==> src/rtl/tl_pkg.sv <==
// ----------------------------------------------------------------------------
// tl_pkg
// Shared definitions for the transaction-layer VC ingress router.
//   state_e   one-hot link state published to the downstream pop arbiter
//   VC_W      width of the class (VC select) field
//   NUM_VC    number of virtual-channel FIFOs
// ----------------------------------------------------------------------------
package tl_pkg;

    localparam int VC_W   = 2;
    localparam int NUM_VC = 4;

    // One-hot encoding is part of the interface: the pop arbiter decodes
    // these bits directly, so the values must not be re-encoded.
    typedef enum logic [3:0] {
        ST_RESET  = 4'b0001,
        ST_INIT   = 4'b0010,
        ST_IDLE   = 4'b0100,
        ST_ACTIVE = 4'b1000
    } state_e;

endpackage : tl_pkg

==> src/rtl/tl_vc_counter.sv <==
// ----------------------------------------------------------------------------
// tl_vc_counter
// Event counter with a build-time choice of wrap-around or saturation.
// Ports:
//   clk      in   single clock, posedge
//   reset    in   synchronous, active-high; clears the count
//   inc_i    in   count one event this cycle
//   cnt_o    out  current count (CNT_W bits)
// ----------------------------------------------------------------------------
module tl_vc_counter #(
    parameter int CNT_W    = 8,
    parameter bit SATURATE = 1'b0
) (
    input  logic             clk,
    input  logic             reset,
    input  logic             inc_i,
    output logic [CNT_W-1:0] cnt_o
);

    logic [CNT_W-1:0] cnt_q;
    logic [CNT_W-1:0] cnt_d;

    // NOTE: every variable assigned in always_comb gets a default first, so
    // no path through the block leaves it unassigned and no latch is inferred.
    always_comb begin
        cnt_d = cnt_q;
        if (inc_i) begin
            if (SATURATE && (&cnt_q)) begin
                cnt_d = cnt_q;
            end else begin
                cnt_d = cnt_q + 1'b1;
            end
        end
    end

    // NOTE: state registers use non-blocking assignments so every flop
    // samples the pre-edge values regardless of statement order.
    always_ff @(posedge clk) begin
        if (reset) begin
            cnt_q <= '0;
        end else begin
            cnt_q <= cnt_d;
        end
    end

    assign cnt_o = cnt_q;

endmodule : tl_vc_counter

==> src/rtl/tl_vc_ingress_router.sv <==
// ----------------------------------------------------------------------------
// tl_vc_ingress_router
// Write side of the transaction-layer VC queues. Accepts one word per cycle,
// stages it, decodes the class field in the top two bits and pushes it into
// one of four VC FIFOs, honouring each FIFO's almost_full. Order is strictly
// preserved: a blocked word stalls the input, other VCs are never bypassed.
//
// Optional build macro: PARITY_CHECK_EN
//   defined   - words failing even parity are consumed, dropped, and counted
//               in err_cnt (saturating)
//   undefined - parity_in is ignored and err_cnt stays 0
//
// Ports:
//   clk            in   single clock, posedge
//   reset          in   synchronous, active-high
//   data_in        in   incoming word (class in [DATA_W-1:DATA_W-2])
//   valid_in       in   data_in valid
//   parity_in      in   even-parity bit over data_in
//   ready_out      out  word accepted when valid_in && ready_out
//   almost_full0-3 in   per-VC FIFO back-pressure
//   push0-3        out  per-VC push strobe, at most one high per cycle
//   data_out       out  word presented to all FIFOs (valid with a push)
//   state          out  one-hot link state RESET/INIT/IDLE/ACTIVE
//   cnt0-3         out  words pushed per VC, wrapping
//   err_cnt        out  parity-error words dropped, saturating
// ----------------------------------------------------------------------------
module tl_vc_ingress_router
    import tl_pkg::*;
#(
    parameter int DATA_W      = 10,
    parameter int INIT_CYCLES = 4,
    parameter int CNT_W       = 8
) (
    input  logic              clk,
    input  logic              reset,
    input  logic [DATA_W-1:0] data_in,
    input  logic              valid_in,
    input  logic              parity_in,
    output logic              ready_out,
    input  logic              almost_full0,
    input  logic              almost_full1,
    input  logic              almost_full2,
    input  logic              almost_full3,
    output logic              push0,
    output logic              push1,
    output logic              push2,
    output logic              push3,
    output logic [DATA_W-1:0] data_out,
    output logic [3:0]        state,
    output logic [CNT_W-1:0]  cnt0,
    output logic [CNT_W-1:0]  cnt1,
    output logic [CNT_W-1:0]  cnt2,
    output logic [CNT_W-1:0]  cnt3,
    output logic [CNT_W-1:0]  err_cnt
);

    localparam int INIT_W = (INIT_CYCLES > 1) ? $clog2(INIT_CYCLES) : 1;
    localparam logic [INIT_W-1:0] INIT_LAST = INIT_W'(INIT_CYCLES - 1);

    state_e              state_q, state_d;
    logic [INIT_W-1:0]   init_cnt_q, init_cnt_d;

    logic                stg_v_q, stg_v_d;
    logic [DATA_W-1:0]   stg_d_q, stg_d_d;
    logic [VC_W-1:0]     stg_dest;

    logic [NUM_VC-1:0]   af_vec;
    logic [NUM_VC-1:0]   push_vec;
    logic                fire;
    logic                accept;
    logic                parity_ok;
    logic                stage_load;
    logic                err_inc;

    assign af_vec   = {almost_full3, almost_full2, almost_full1, almost_full0};
    assign stg_dest = stg_d_q[DATA_W-1 -: VC_W];

    // Reset wins over a pending push: the staged word is discarded, not sent.
    assign fire      = stg_v_q && !af_vec[stg_dest] && !reset;
    assign ready_out = !reset && ((state_q == ST_IDLE) || (state_q == ST_ACTIVE))
                       && (!stg_v_q || fire);
    assign accept    = valid_in && ready_out;

`ifdef PARITY_CHECK_EN
    // Even parity: the word plus its parity bit must XOR to zero.
    assign parity_ok = ~(^{data_in, parity_in});
    assign err_inc   = accept && !parity_ok;
`else
    logic unused_parity;
    assign unused_parity = parity_in;
    assign parity_ok     = 1'b1;
    assign err_inc       = 1'b0;
`endif

    // A bad-parity word completes its handshake but never enters the stage.
    assign stage_load = accept && parity_ok;

    // ------------------------------------------------------------------
    // FSM
    // ------------------------------------------------------------------
    always_comb begin
        state_d    = state_q;
        init_cnt_d = init_cnt_q;
        unique case (state_q)
            ST_RESET: begin
                state_d    = ST_INIT;
                init_cnt_d = '0;
            end
            ST_INIT: begin
                if (init_cnt_q == INIT_LAST) begin
                    state_d = ST_IDLE;
                end else begin
                    init_cnt_d = init_cnt_q + 1'b1;
                end
            end
            ST_IDLE: begin
                if (accept) begin
                    state_d = ST_ACTIVE;
                end
            end
            ST_ACTIVE: begin
                if (!stg_v_q && !valid_in) begin
                    state_d = ST_IDLE;
                end
            end
            default: state_d = ST_RESET;
        endcase
    end

    always_ff @(posedge clk) begin
        if (reset) begin
            state_q    <= ST_RESET;
            init_cnt_q <= '0;
        end else begin
            state_q    <= state_d;
            init_cnt_q <= init_cnt_d;
        end
    end

    // ------------------------------------------------------------------
    // Stage register: a refill in the same cycle as a fire keeps the
    // stage full, giving one word per cycle throughput.
    // ------------------------------------------------------------------
    always_comb begin
        stg_v_d = stg_v_q;
        stg_d_d = stg_d_q;
        if (stage_load) begin
            stg_v_d = 1'b1;
            stg_d_d = data_in;
        end else if (fire) begin
            stg_v_d = 1'b0;
        end
    end

    // NOTE: the stage data is reset along with its valid bit so data_out and
    // the decoded destination never carry X or stale values after reset.
    always_ff @(posedge clk) begin
        if (reset) begin
            stg_v_q <= 1'b0;
            stg_d_q <= '0;
        end else begin
            stg_v_q <= stg_v_d;
            stg_d_q <= stg_d_d;
        end
    end

    // ------------------------------------------------------------------
    // Push decode and outputs
    // ------------------------------------------------------------------
    always_comb begin
        push_vec = '0;
        if (fire) begin
            push_vec[stg_dest] = 1'b1;
        end
    end

    assign push0    = push_vec[0];
    assign push1    = push_vec[1];
    assign push2    = push_vec[2];
    assign push3    = push_vec[3];
    assign data_out = fire ? stg_d_q : '0;
    assign state    = state_q;

    // ------------------------------------------------------------------
    // Counters: four wrapping per-VC counters plus a saturating error count
    // ------------------------------------------------------------------
    logic [CNT_W-1:0] cnt_vec [NUM_VC];

    for (genvar g = 0; g < NUM_VC; g++) begin : g_vc_cnt
        tl_vc_counter #(
            .CNT_W    (CNT_W),
            .SATURATE (1'b0)
        ) u_cnt (
            .clk   (clk),
            .reset (reset),
            .inc_i (push_vec[g]),
            .cnt_o (cnt_vec[g])
        );
    end

    tl_vc_counter #(
        .CNT_W    (CNT_W),
        .SATURATE (1'b1)
    ) u_err_cnt (
        .clk   (clk),
        .reset (reset),
        .inc_i (err_inc),
        .cnt_o (err_cnt)
    );

    assign cnt0 = cnt_vec[0];
    assign cnt1 = cnt_vec[1];
    assign cnt2 = cnt_vec[2];
    assign cnt3 = cnt_vec[3];

endmodule : tl_vc_ingress_router

==> config.mk <==
export PLATFORM = ihp-sg13g2
export DESIGN_NAME = tl_vc_ingress_router
export DESIGN_NICKNAME = d
export VERILOG_FILES = /design/src/rtl/tl_pkg.sv /design/src/rtl/tl_vc_counter.sv /design/src/rtl/tl_vc_ingress_router.sv
export SDC_FILE = /design/constraint.sdc
export NUM_CORES = 1
export LEC_CHECK = 0
export CORE_UTILIZATION = 45
export CTS_BUF_LIST = sg13g2_buf_4
export DETAILED_ROUTE_END_ITERATION = 8
export DONT_BUFFER_PORTS = 1
export HOLD_SLACK_MARGIN = 0.02
export PLACE_DENSITY = 0.73
export SYNTH_ARGS = -nofsm -noshare
export SYNTH_HDL_FRONTEND = slang
export SYNTH_SLANG_ARGS = --single-unit
==> constraint.sdc <==
create_clock -name clk -period 2 [get_ports clk]
set_input_delay 0 -clock clk [delete_from_list [all_inputs] [get_ports clk]]
set_output_delay 0 -clock clk [all_outputs]
set_load 0.01 [all_outputs]
==> summary.txt, run 1 <==
Power
  • Final Power: 1.818 mW
  • P_leak: a little over 300 nW
  • Peak VDD IR: 3.369 mV
  • P per Cell Area: ~330 nW/um2

Route
  • Drt initial violations: between 100 and 150
  • Vias: around 1900
  • Routed Metal2 length: 4751 um
  • Routed Metal4 length: 43 um
  • Vias per Instance: 5.181
  • DR WL Metal3: 4206 um
  • Wirelength per Cell: 24.66 um
  • Routed wire length: 9001 um
  • DRC errors left: 0
  • Antenna Violating Nets Remaining: 0
  • Pre-antenna DRT Iters: 4

Floorplan
  • Core box area: between 10000 and 15000 um2
  • IO Pins: 77
  • # rows: 26
  • Die H: 138.1 um
  • Initial Util: 47.34%
  • Die area: roughly 19000 um2
  • Die Width: 138.1 um
  • Tapcells: 0

Clock network
  • Max H-tree Level: 3
  • Num Clock Sinks: 49
  • Later-pin clock latency in the skew report: roughly 0.24 ns
  • Clock Path Buffers: 2
  • CTS buffer count: 9
  • Clk root buf: buf_4
  • Postcts setup bufs: 0
  • CTS tree: built
  • Clock slew at reported path FFs: 0.05 ns

Setup path
  • Worst setup EP type: register
  • R2r worst-path depth: 6
  • Reg2reg start: stg_d_q[8]$_SDFFE_PP0P_
  • Worst reg2reg setup slack: 0.55 ns
  • Critical path class: reg -> reg
  • CP Max Fanout: 8
  • Req. time, crit path: approximately 2.1 ns
  • Critical path launch point type: register
  • Crit path arrival time: 1.56 ns
  • Worst reg2reg endpoint: stg_d_q[1]$_SDFFE_PP0P_

Logic synthesis
  • Synth unique cells: 31
  • Mux share of post-synthesis cell area: 8.011%
  • Post-synthesis compound-gate area fraction: 6.150%
  • Main combinational cell family by area after synthesis: simple AND/OR/NAND/NOR gates
  • Avg Inst Size Synth: 16.83 um2
  • Post-Syn Instances: roughly 280
  • Synth area leader: dfrbpq_1
  • Most frequent cells after synthesis: dfrbpq_1, nor2_1, buf_1
  • Count leader, synth: dfrbpq_1
  • Synth top area share: ~50%
  • Primary FF master, synth: dfrbpq_1
  • Synth Register Bits: 49
  • Sequential area share after synthesis: 50.23%
  • Synth area leaders: dfrbpq_1, mux2_1, nor2_1
  • Xor/xnor share of the synthesized area: under 10%
  • Simple-Gate Fraction of Synth Area: 24.64%
  • Synthesized cell area: 4779 um2
  • Yosys Warn Count: 1

GRT
  • Initial antenna violation count: 0
  • Metal3 GRT Util: 10.38%
  • Layer with the highest usage: Metal2
  • GRT Metal4 Usage: 0%
  • Vias in the first global route: between 1500 and 2000
  • Total gr overflow: 0
  • Largest net degree at the start of global routing: 58
  • First-pass GRT wire length: 13680 um
  • Metal2 Usage GRT: 15.59%
  • Total GRT Usage: 6.334%

Timing
  • Hold Worst Slack: 0.05385 ns
  • Slew Limit Headroom: 85.89%
  • Fin. max-slew vios: 0
  • Worst Tran Pin Value: 0.3537 ns
  • Final Critical Period: 1.448 ns
  • RSZ-0062 raised after global routing: no
  • Fmax: 0.6908 GHz
  • Final period util: between 70 and 80%
  • Setup TNS: 0 ns
  • Final setup fails: 0
  • Final hold vios: 0
  • Pins over their fanout limit: 0
  • Clk_skew: approximately 0.0073 ns

Worst hold path
  • Hold Path Class: in -> reg
  • HP Start: reset
  • Sink of the worst hold path: g_vc_cnt[1].u_cnt.cnt_o[3]$_SDFFE_PP0P_
  • Worst Hold Depth: 4

Layout
  • Nets: roughly 380
  • Finished Core Util: 54.80%
  • Number of diodes: 0
  • Fraction of layout cells with a size suffix above 1: 3.014%
  • Fillers: between 500 and 600
  • Synth-to-layout area growth: 15.76%

Placed design
  • Dpl hpwl: around 6400 um
  • GPL Wtd Cong: approximately 0.54
  • Port buffer count: 0

Flow run
  • Max-cap violations: 0

Status
  • Status: finished, final reports clean
[worst max-delay path by stage]
| stage | start | end | slack [ns] | cells after the start |
|---|---|---|---|---|
| after floorplan | stg_d_q[8]$_SDFFE_PP0P_ | stg_d_q[2]$_SDFFE_PP0P_ | 0.71 | 6 |
| after CTS | stg_d_q[8]$_SDFFE_PP0P_ | stg_d_q[1]$_SDFFE_PP0P_ | 0.52 | 6 |
| final | stg_d_q[8]$_SDFFE_PP0P_ | stg_d_q[1]$_SDFFE_PP0P_ | 0.55 | 6 |
| after detailed placement | stg_d_q[8]$_SDFFE_PP0P_ | stg_d_q[1]$_SDFFE_PP0P_ | 0.55 | 6 |
| after global routing | stg_d_q[9]$_SDFFE_PP0P_ | stg_d_q[1]$_SDFFE_PP0P_ | 0.42 | 6 |
| after global placement | stg_d_q[8]$_SDFFE_PP0P_ | stg_d_q[0]$_SDFFE_PP0P_ | 0.57 | 6 |
[state kept, by name, indices dropped and copies added, names as in the netlist]
name                  flops
g_vc_cnt.u_cnt.cnt_o     32
init_cnt_q                2
state                     4
stg_d_q                  10
stg_v_q                   1
[through the flow]
stage / instance area, um2 / instances / worst slack, ns
final: 5532 / 365 / 0.5523
after global routing: 5532 / 365 / 0.4227
after CTS: 5460 / 355 / 0.5247
after detailed placement: 5046 / 324 / 0.5517
after global placement: 5046 / 324 / 0.5680
after floorplan: 5178 / 339 / 0.7108
[layer usage]
metal,vias to the layer above,share of wire [%]
Metal4,0,0.48
Metal1,1079,-
Metal5,-,0
Metal3,8,47
Metal2,804,53
[critical path, stage by stage (launching register included)]
cell and delay [ns]:
dfrbpq_1 0.22, mux4_1 0.29, a221oi_1 0.16, buf_1 0.16
nand2_2 0.13, buf_1 0.20, mux2_1 0.18
[cells by family (layout without fill, tap and decap cells)]
group           Yosys count  in the layout
simple gates            129            129
mux                      20             20
flops                    49             49
buf+inv                  36             62
compound gates           31             31
other cells               2             57
xor+xnor                 17             17
[power breakdown]
part | total [mW] | internal, mW | switching (mW)
combinational | 0.0874 | 0.0380 | 0.0494
sequential | 1.33 | 1.33 | 0.00540
clock | 0.399 | 0.176 | 0.222
total | 1.82 | 1.54 | 0.277
[final cells by class]
cell class	instances	area [um2]	area share [%]
tie cells	57	413.7	7.478
multi-input cells	197	2101	37.98
inverters	12	65.32	1.181
repair buffers	34	382.8	6.920
clock buffers	9	130.6	2.361
flip-flops and latches	49	2400	43.39
clock inverters	7	38.10	0.6887
[layout by cell type, fill, tap and decap left out, drive strengths merged, types with 2 or more instances in the layout]
cell type,Yosys,final
dfrbpq,49,49
tiehi,1,49
nor2,34,34
buf,24,28
nor2b,21,21
inv,12,19
mux2,19,19
dlygate4sd3,0,15
o21ai,14,14
a21oi,14,14
xnor2,14,14
and2,13,13
nand2,12,12
or3,10,10
nor3,9,9
tielo,1,8
nand3,7,7
nand2b,6,6
nor4,6,6
nand4,5,5
nand3b,3,3
xor2,3,3
a21o,2,2
[timing repair]
| item | in CTS | in global routing |
|---|---|---|
| resized for setup | 0 | 0 |
| endpoints found under the hold margin | 49 | 0 |
| hold buffers | 15 | 0 |
Power figures use the tool's default switching activity.
==> run 2, diff against run 1 <==
==> constraint.sdc (replaced) <==
create_clock -name clk -period 1.52 [get_ports clk]
set_input_delay 0 -clock clk [delete_from_list [all_inputs] [get_ports clk]]
set_output_delay 0 -clock clk [all_outputs]
set_load 0.01 [all_outputs]
==> summary.txt, run 2 (same netlist as run 1, synthesis figures left out) <==
Status
  • Status: finished, final reports clean

Floorplan
  • Initial Util: 47.34%
  • Die H: 138.1 um
  • Tapcells: 0
  • Die area: about 19000 um2
  • IO Pins: between 70 and 80
  • Die Width: 138.1 um
  • Core box area: 10100 um2
  • # rows: 26

Route
  • DR WL Metal3: 4166 um
  • Routed Metal4 length: approximately 140 um
  • Drt initial violations: 80
  • Routed wire length: 9140 um
  • Wirelength per Cell: between 20 and 25 um
  • Pre-antenna DRT Iters: 4
  • DRC errors left: 0
  • Vias: 1989
  • Vias per Instance: 5.420
  • Routed Metal2 length: 4830 um
  • Antenna Violating Nets Remaining: 0

Setup path
  • Worst setup EP type: register
  • Req. time, crit path: 1.63 ns
  • CP Max Fanout: 8
  • Crit path arrival time: 1.43 ns
  • Critical path class: reg -> reg
  • Critical path launch point type: register

Timing
  • Fin. max-slew vios: 0
  • Final period util: 86.47%
  • Slew Limit Headroom: 84.84%
  • Worst Tran Pin Value: 0.3801 ns
  • Hold Worst Slack: 0.04769 ns
  • Final setup fails: 0
  • Fmax: 0.7609 GHz
  • Pins over their fanout limit: 0
  • RSZ-0062 raised after global routing: no
  • Setup TNS: 0 ns
  • Clk_skew: 0.003743 ns
  • Final hold vios: 0
  • Worst setup margin: roughly 0.21 ns
  • Final Critical Period: between 1 and 1.5 ns

Layout
  • Max FFs per register: 32
  • Fraction of layout cells with a size suffix above 1: 3.270%
  • Final Non-Filler Cells: 367
  • Most frequent cells in the layout: dfrbpq_1, tiehi, nor2_1
  • Fillers: 588
  • Number of diodes: 0
  • Synth-to-layout area growth: 16.21%
  • Nets: 380

Power
  • Peak VDD IR: approximately 5.0 mV
  • P_leak: around 300 nW
  • Final Power: 2.397 mW
  • P per Cell Area: 431.6 nW/um2

Worst hold path
  • Hold Path Class: in -> reg

Placed design
  • Post-place setup slack: 0.2100 ns
  • Placed insts: 326
  • GPL Wtd Cong: 0.5386
  • Dpl hpwl: 6517 um
  • Port buffer count: 0

Clock network
  • PostCTS Resize Cnt: 0
  • CTS Hold Bufs: 15
  • Clock Path Buffers: 2
  • Clk root buf: buf_4
  • CTS tree: built
  • Later-pin clock latency in the skew report: 0.23 ns
  • Clock slew at reported path FFs: about 0.05 ns
  • Postcts setup bufs: 0
  • Max H-tree Level: 3
  • Num Clock Sinks: between 40 and 50
  • CTS buffer count: 9

GRT
  • Total gr overflow: 0
  • Vias in the first global route: 2035
  • Initial antenna violation count: 0
  • First-pass GRT wire length: 13960 um
  • Largest net degree at the start of global routing: 58
  • Total GRT Usage: 6.528%

Flow run
  • Max-cap violations: 0
## run 2: metrics by stage
stage               util [%]  instance area [um2]
floorplan                  -                 5178
global placement       50.20                 5068
detailed placement     50.20                 5068
CTS                    54.30                 5481
global route           55.01                 5554
finish                 55.01                 5554
## run 2: final cells by class
cell class                 count  area, um2  share of cell area [%]
clock buffer                   9      130.6                   2.352
timing repair buffer          36      404.6                   7.285
multi-input combinational    197       2101                   37.83
clock inverter                 7      38.10                  0.6861
inverter                      12      65.32                   1.176
tie                           57      413.7                   7.449
sequential                    49       2400                   43.22
## run 2: final timing paths
kind,start,end,slack (ns),cells after the start
worst min-delay path,almost_full1,g_vc_cnt[1].u_cnt.cnt_o[0]$_SDFFE_PP0P_,0.05,4
worst max register to register,stg_d_q[8]$_SDFFE_PP0P_,stg_d_q[4]$_SDFFE_PP0P_,0.21,5
worst max-delay path,stg_d_q[8]$_SDFFE_PP0P_,stg_d_q[4]$_SDFFE_PP0P_,0.21,5
worst min register to register,init_cnt_q[0]$_SDFFE_PP0P_,init_cnt_q[0]$_SDFFE_PP0P_,0.35,2
## run 2: per-layer routing
layer / vias to the layer above / track usage (%) / share of wire, %
Metal5: - / 0 / 0
Metal4: 0 / 0 / 1.6
Metal3: 29 / 10.71 / 46
Metal2: 869 / 16.05 / 53
Metal1: 1091 / - / -
## run 2: power breakdown
group	switching, mW	total [mW]	internal [mW]
clock	0.296	0.528	0.232
sequential	0.00760	1.75	1.74
combinational	0.0660	0.116	0.0500
## run 2: critical path, stage by stage, from the launching register on
cell and delay, ns:
dfrbpq_1 0.23, mux4_1 0.30, a221oi_1 0.22, nand2_2 0.16
buf_4 0.14, mux2_1 0.14
==> run 3, diff against run 2 <==
==> constraint.sdc (replaced) <==
create_clock -name clk -period 1.3 [get_ports clk]
set_input_delay 0 -clock clk [delete_from_list [all_inputs] [get_ports clk]]
set_output_delay 0 -clock clk [all_outputs]
set_load 0.1 [all_outputs]
==> summary.txt, run 3 (same netlist as run 1, synthesis figures left out) <==
Status
  • Status: finished, final reports clean

Setup path
  • CP top delay family: simple AND/OR/NAND/NOR gates
  • Critical path launch point type: register
  • CP Buf/Inv Count: 2
  • Critical path class: reg -> out
  • Worst setup EP type: output port
  • CP peak stage delay: 0.25 ns
  • Crit-path slowest cell: mux4_1
  • Req. time, crit path: about 1.3 ns
  • CP Max Fanout: 8
  • Crit path arrival time: 1.22 ns
  • CP cell instances: mux4_1 > buf_2 > nor2_2 > and2_1 > buf_8
  • Worst reg2reg setup slack: about 0.11 ns

Layout
  • Most frequent cells in the layout: buf_1, tiehi, dfrbpq_1
  • Commonest non-fill, non-tap cell in the layout: buf_1
  • Max FFs per register: 32
  • Number of diodes: 0
  • Fraction of layout cells with a size suffix above 1: roughly 11%
  • Nets: between 400 and 500
  • Finished Core Util: around 60%
  • Synth-to-layout area growth: 29.12%

Route
  • Routed wire length: ~9500 um
  • Pre-antenna DRT Iters: 4
  • Vias per Instance: ~5
  • DRC errors left: 0
  • Antenna Violating Nets Remaining: 0
  • Drt initial violations: 102
  • Vias: 2140
  • Wirelength per Cell: 22.62 um

Timing
  • Final Critical Period: 1.217 ns
  • Final setup fails: 0
  • Slew Limit Headroom: 81.02%
  • Clk_skew: between 0.004 and 0.005 ns
  • Hold Worst Slack: 0.02586 ns
  • Final period util: 93.61%
  • Fmax: 0.8217 GHz
  • Worst setup margin: just over 0.08 ns
  • Final hold vios: 0
  • Pins over their fanout limit: 0
  • Worst Tran Pin Value: between 0.4 and 0.5 ns
  • Fin. max-slew vios: 0
  • Setup TNS: 0 ns

Power
  • P_leak: 273.5 nW
  • P per Cell Area: ~460 nW/um2
  • Peak VDD IR: about 4.7 mV
  • Final Power: approximately 2.9 mW

Clock network
  • Clock Path Buffers: 2
  • CTS buffer count: 9
  • Later-pin clock latency in the skew report: 0.23 ns
  • Max H-tree Level: 3
  • Clk root buf: buf_4
  • CTS tree: built
  • Num Clock Sinks: 49
  • Clock slew at reported path FFs: 0.05 ns

GRT
  • Initial antenna violation count: 0
  • Total GRT Usage: 6.712%
  • Total gr overflow: 0
  • Largest net degree at the start of global routing: 57
  • Vias in the first global route: 2260
  • First-pass GRT wire length: ~14000 um

Placed design
  • Dpl hpwl: around 7000 um
  • Port buffer count: 0
  • Post-place setup slack: 0.04912 ns
  • GPL Wtd Cong: 0.5416

Floorplan
  • Initial Util: 47.34%
  • Core box area: 10100 um2
  • Die H: 138.1 um
  • Die Width: 138.1 um
  • Die area: 19060 um2
  • IO Pins: just under 80
  • Tapcells: 0
  • # rows: 26

Worst hold path
  • Hold Path Class: in -> reg

Flow run
  • Max-cap violations: 0
-- run 3: changes by cell type in the layout (fill, tap and decap cells not counted), sizes merged --
cell	delta
buf	+55
-- run 3: worst paths after layout --
| path | startpoint | to | cells after the start |
|---|---|---|---|
| setup / recovery | stg_d_q[8]$_SDFFE_PP0P_ | data_out[1] | 5 |
| hold / removal | reset | g_vc_cnt[0].u_cnt.cnt_o[2]$_SDFFE_PP0P_ | 4 |
| setup reg to reg | stg_v_q$_SDFFE_PP0P_ | g_vc_cnt[3].u_cnt.cnt_o[5]$_SDFFE_PP0P_ | 6 |
| hold reg to reg | g_vc_cnt[0].u_cnt.cnt_o[7]$_SDFFE_PP0P_ | g_vc_cnt[0].u_cnt.cnt_o[7]$_SDFFE_PP0P_ | 2 |
-- run 3: metal layers --
metal	track usage, %	vias up	wire length [um]
Metal3	10.75	23	4336
Metal4	0	0	133
Metal5	0	-	0
Metal1	-	1198	-
Metal2	16.85	919	5075
-- run 3: what timing repair did --
item / 4_1_cts / 5_1_grt
gates resized for setup: 1 / 6
setup buffers: 2 / 1
pin swaps: 1 / 2
endpoints found under the hold margin: 49 / 1
hold buffers: 14 / 1
endpoints found under the setup margin: 9 / 15
-- run 3: power by group --
group / total (mW) / switching (mW) / internal, mW
registers: 2.05 / 0.00982 / 2.04
clock network: 0.612 / 0.340 / 0.271
logic: 0.204 / 0.143 / 0.0604
total: 2.87 / 0.493 / 2.38
-- run 3: through the flow --
step,instances,area [um2]
floorplan,339,5238
global placement,379,5650
detailed placement,379,5650
CTS,411,6066
global route,422,6171
finish,422,6171
-- run 3: tightest hold or removal path, delay by kind of cell --
kind / cells / cell delay, ns
XOR/XNOR: 1 / 0.08
AND/OR/NAND/NOR: 3 / 0.14
-- run 3: area by class of cell --
type	instances	area, um2
Clock inverter	7	38.10
Fill cell	553	3925
Sequential cell	49	2420
Inverter	12	65.32
Tie cell	57	413.7
Timing Repair Buffer	91	979.8
Clock buffer	9	130.6
Multi-Input combinational cell	197	2123
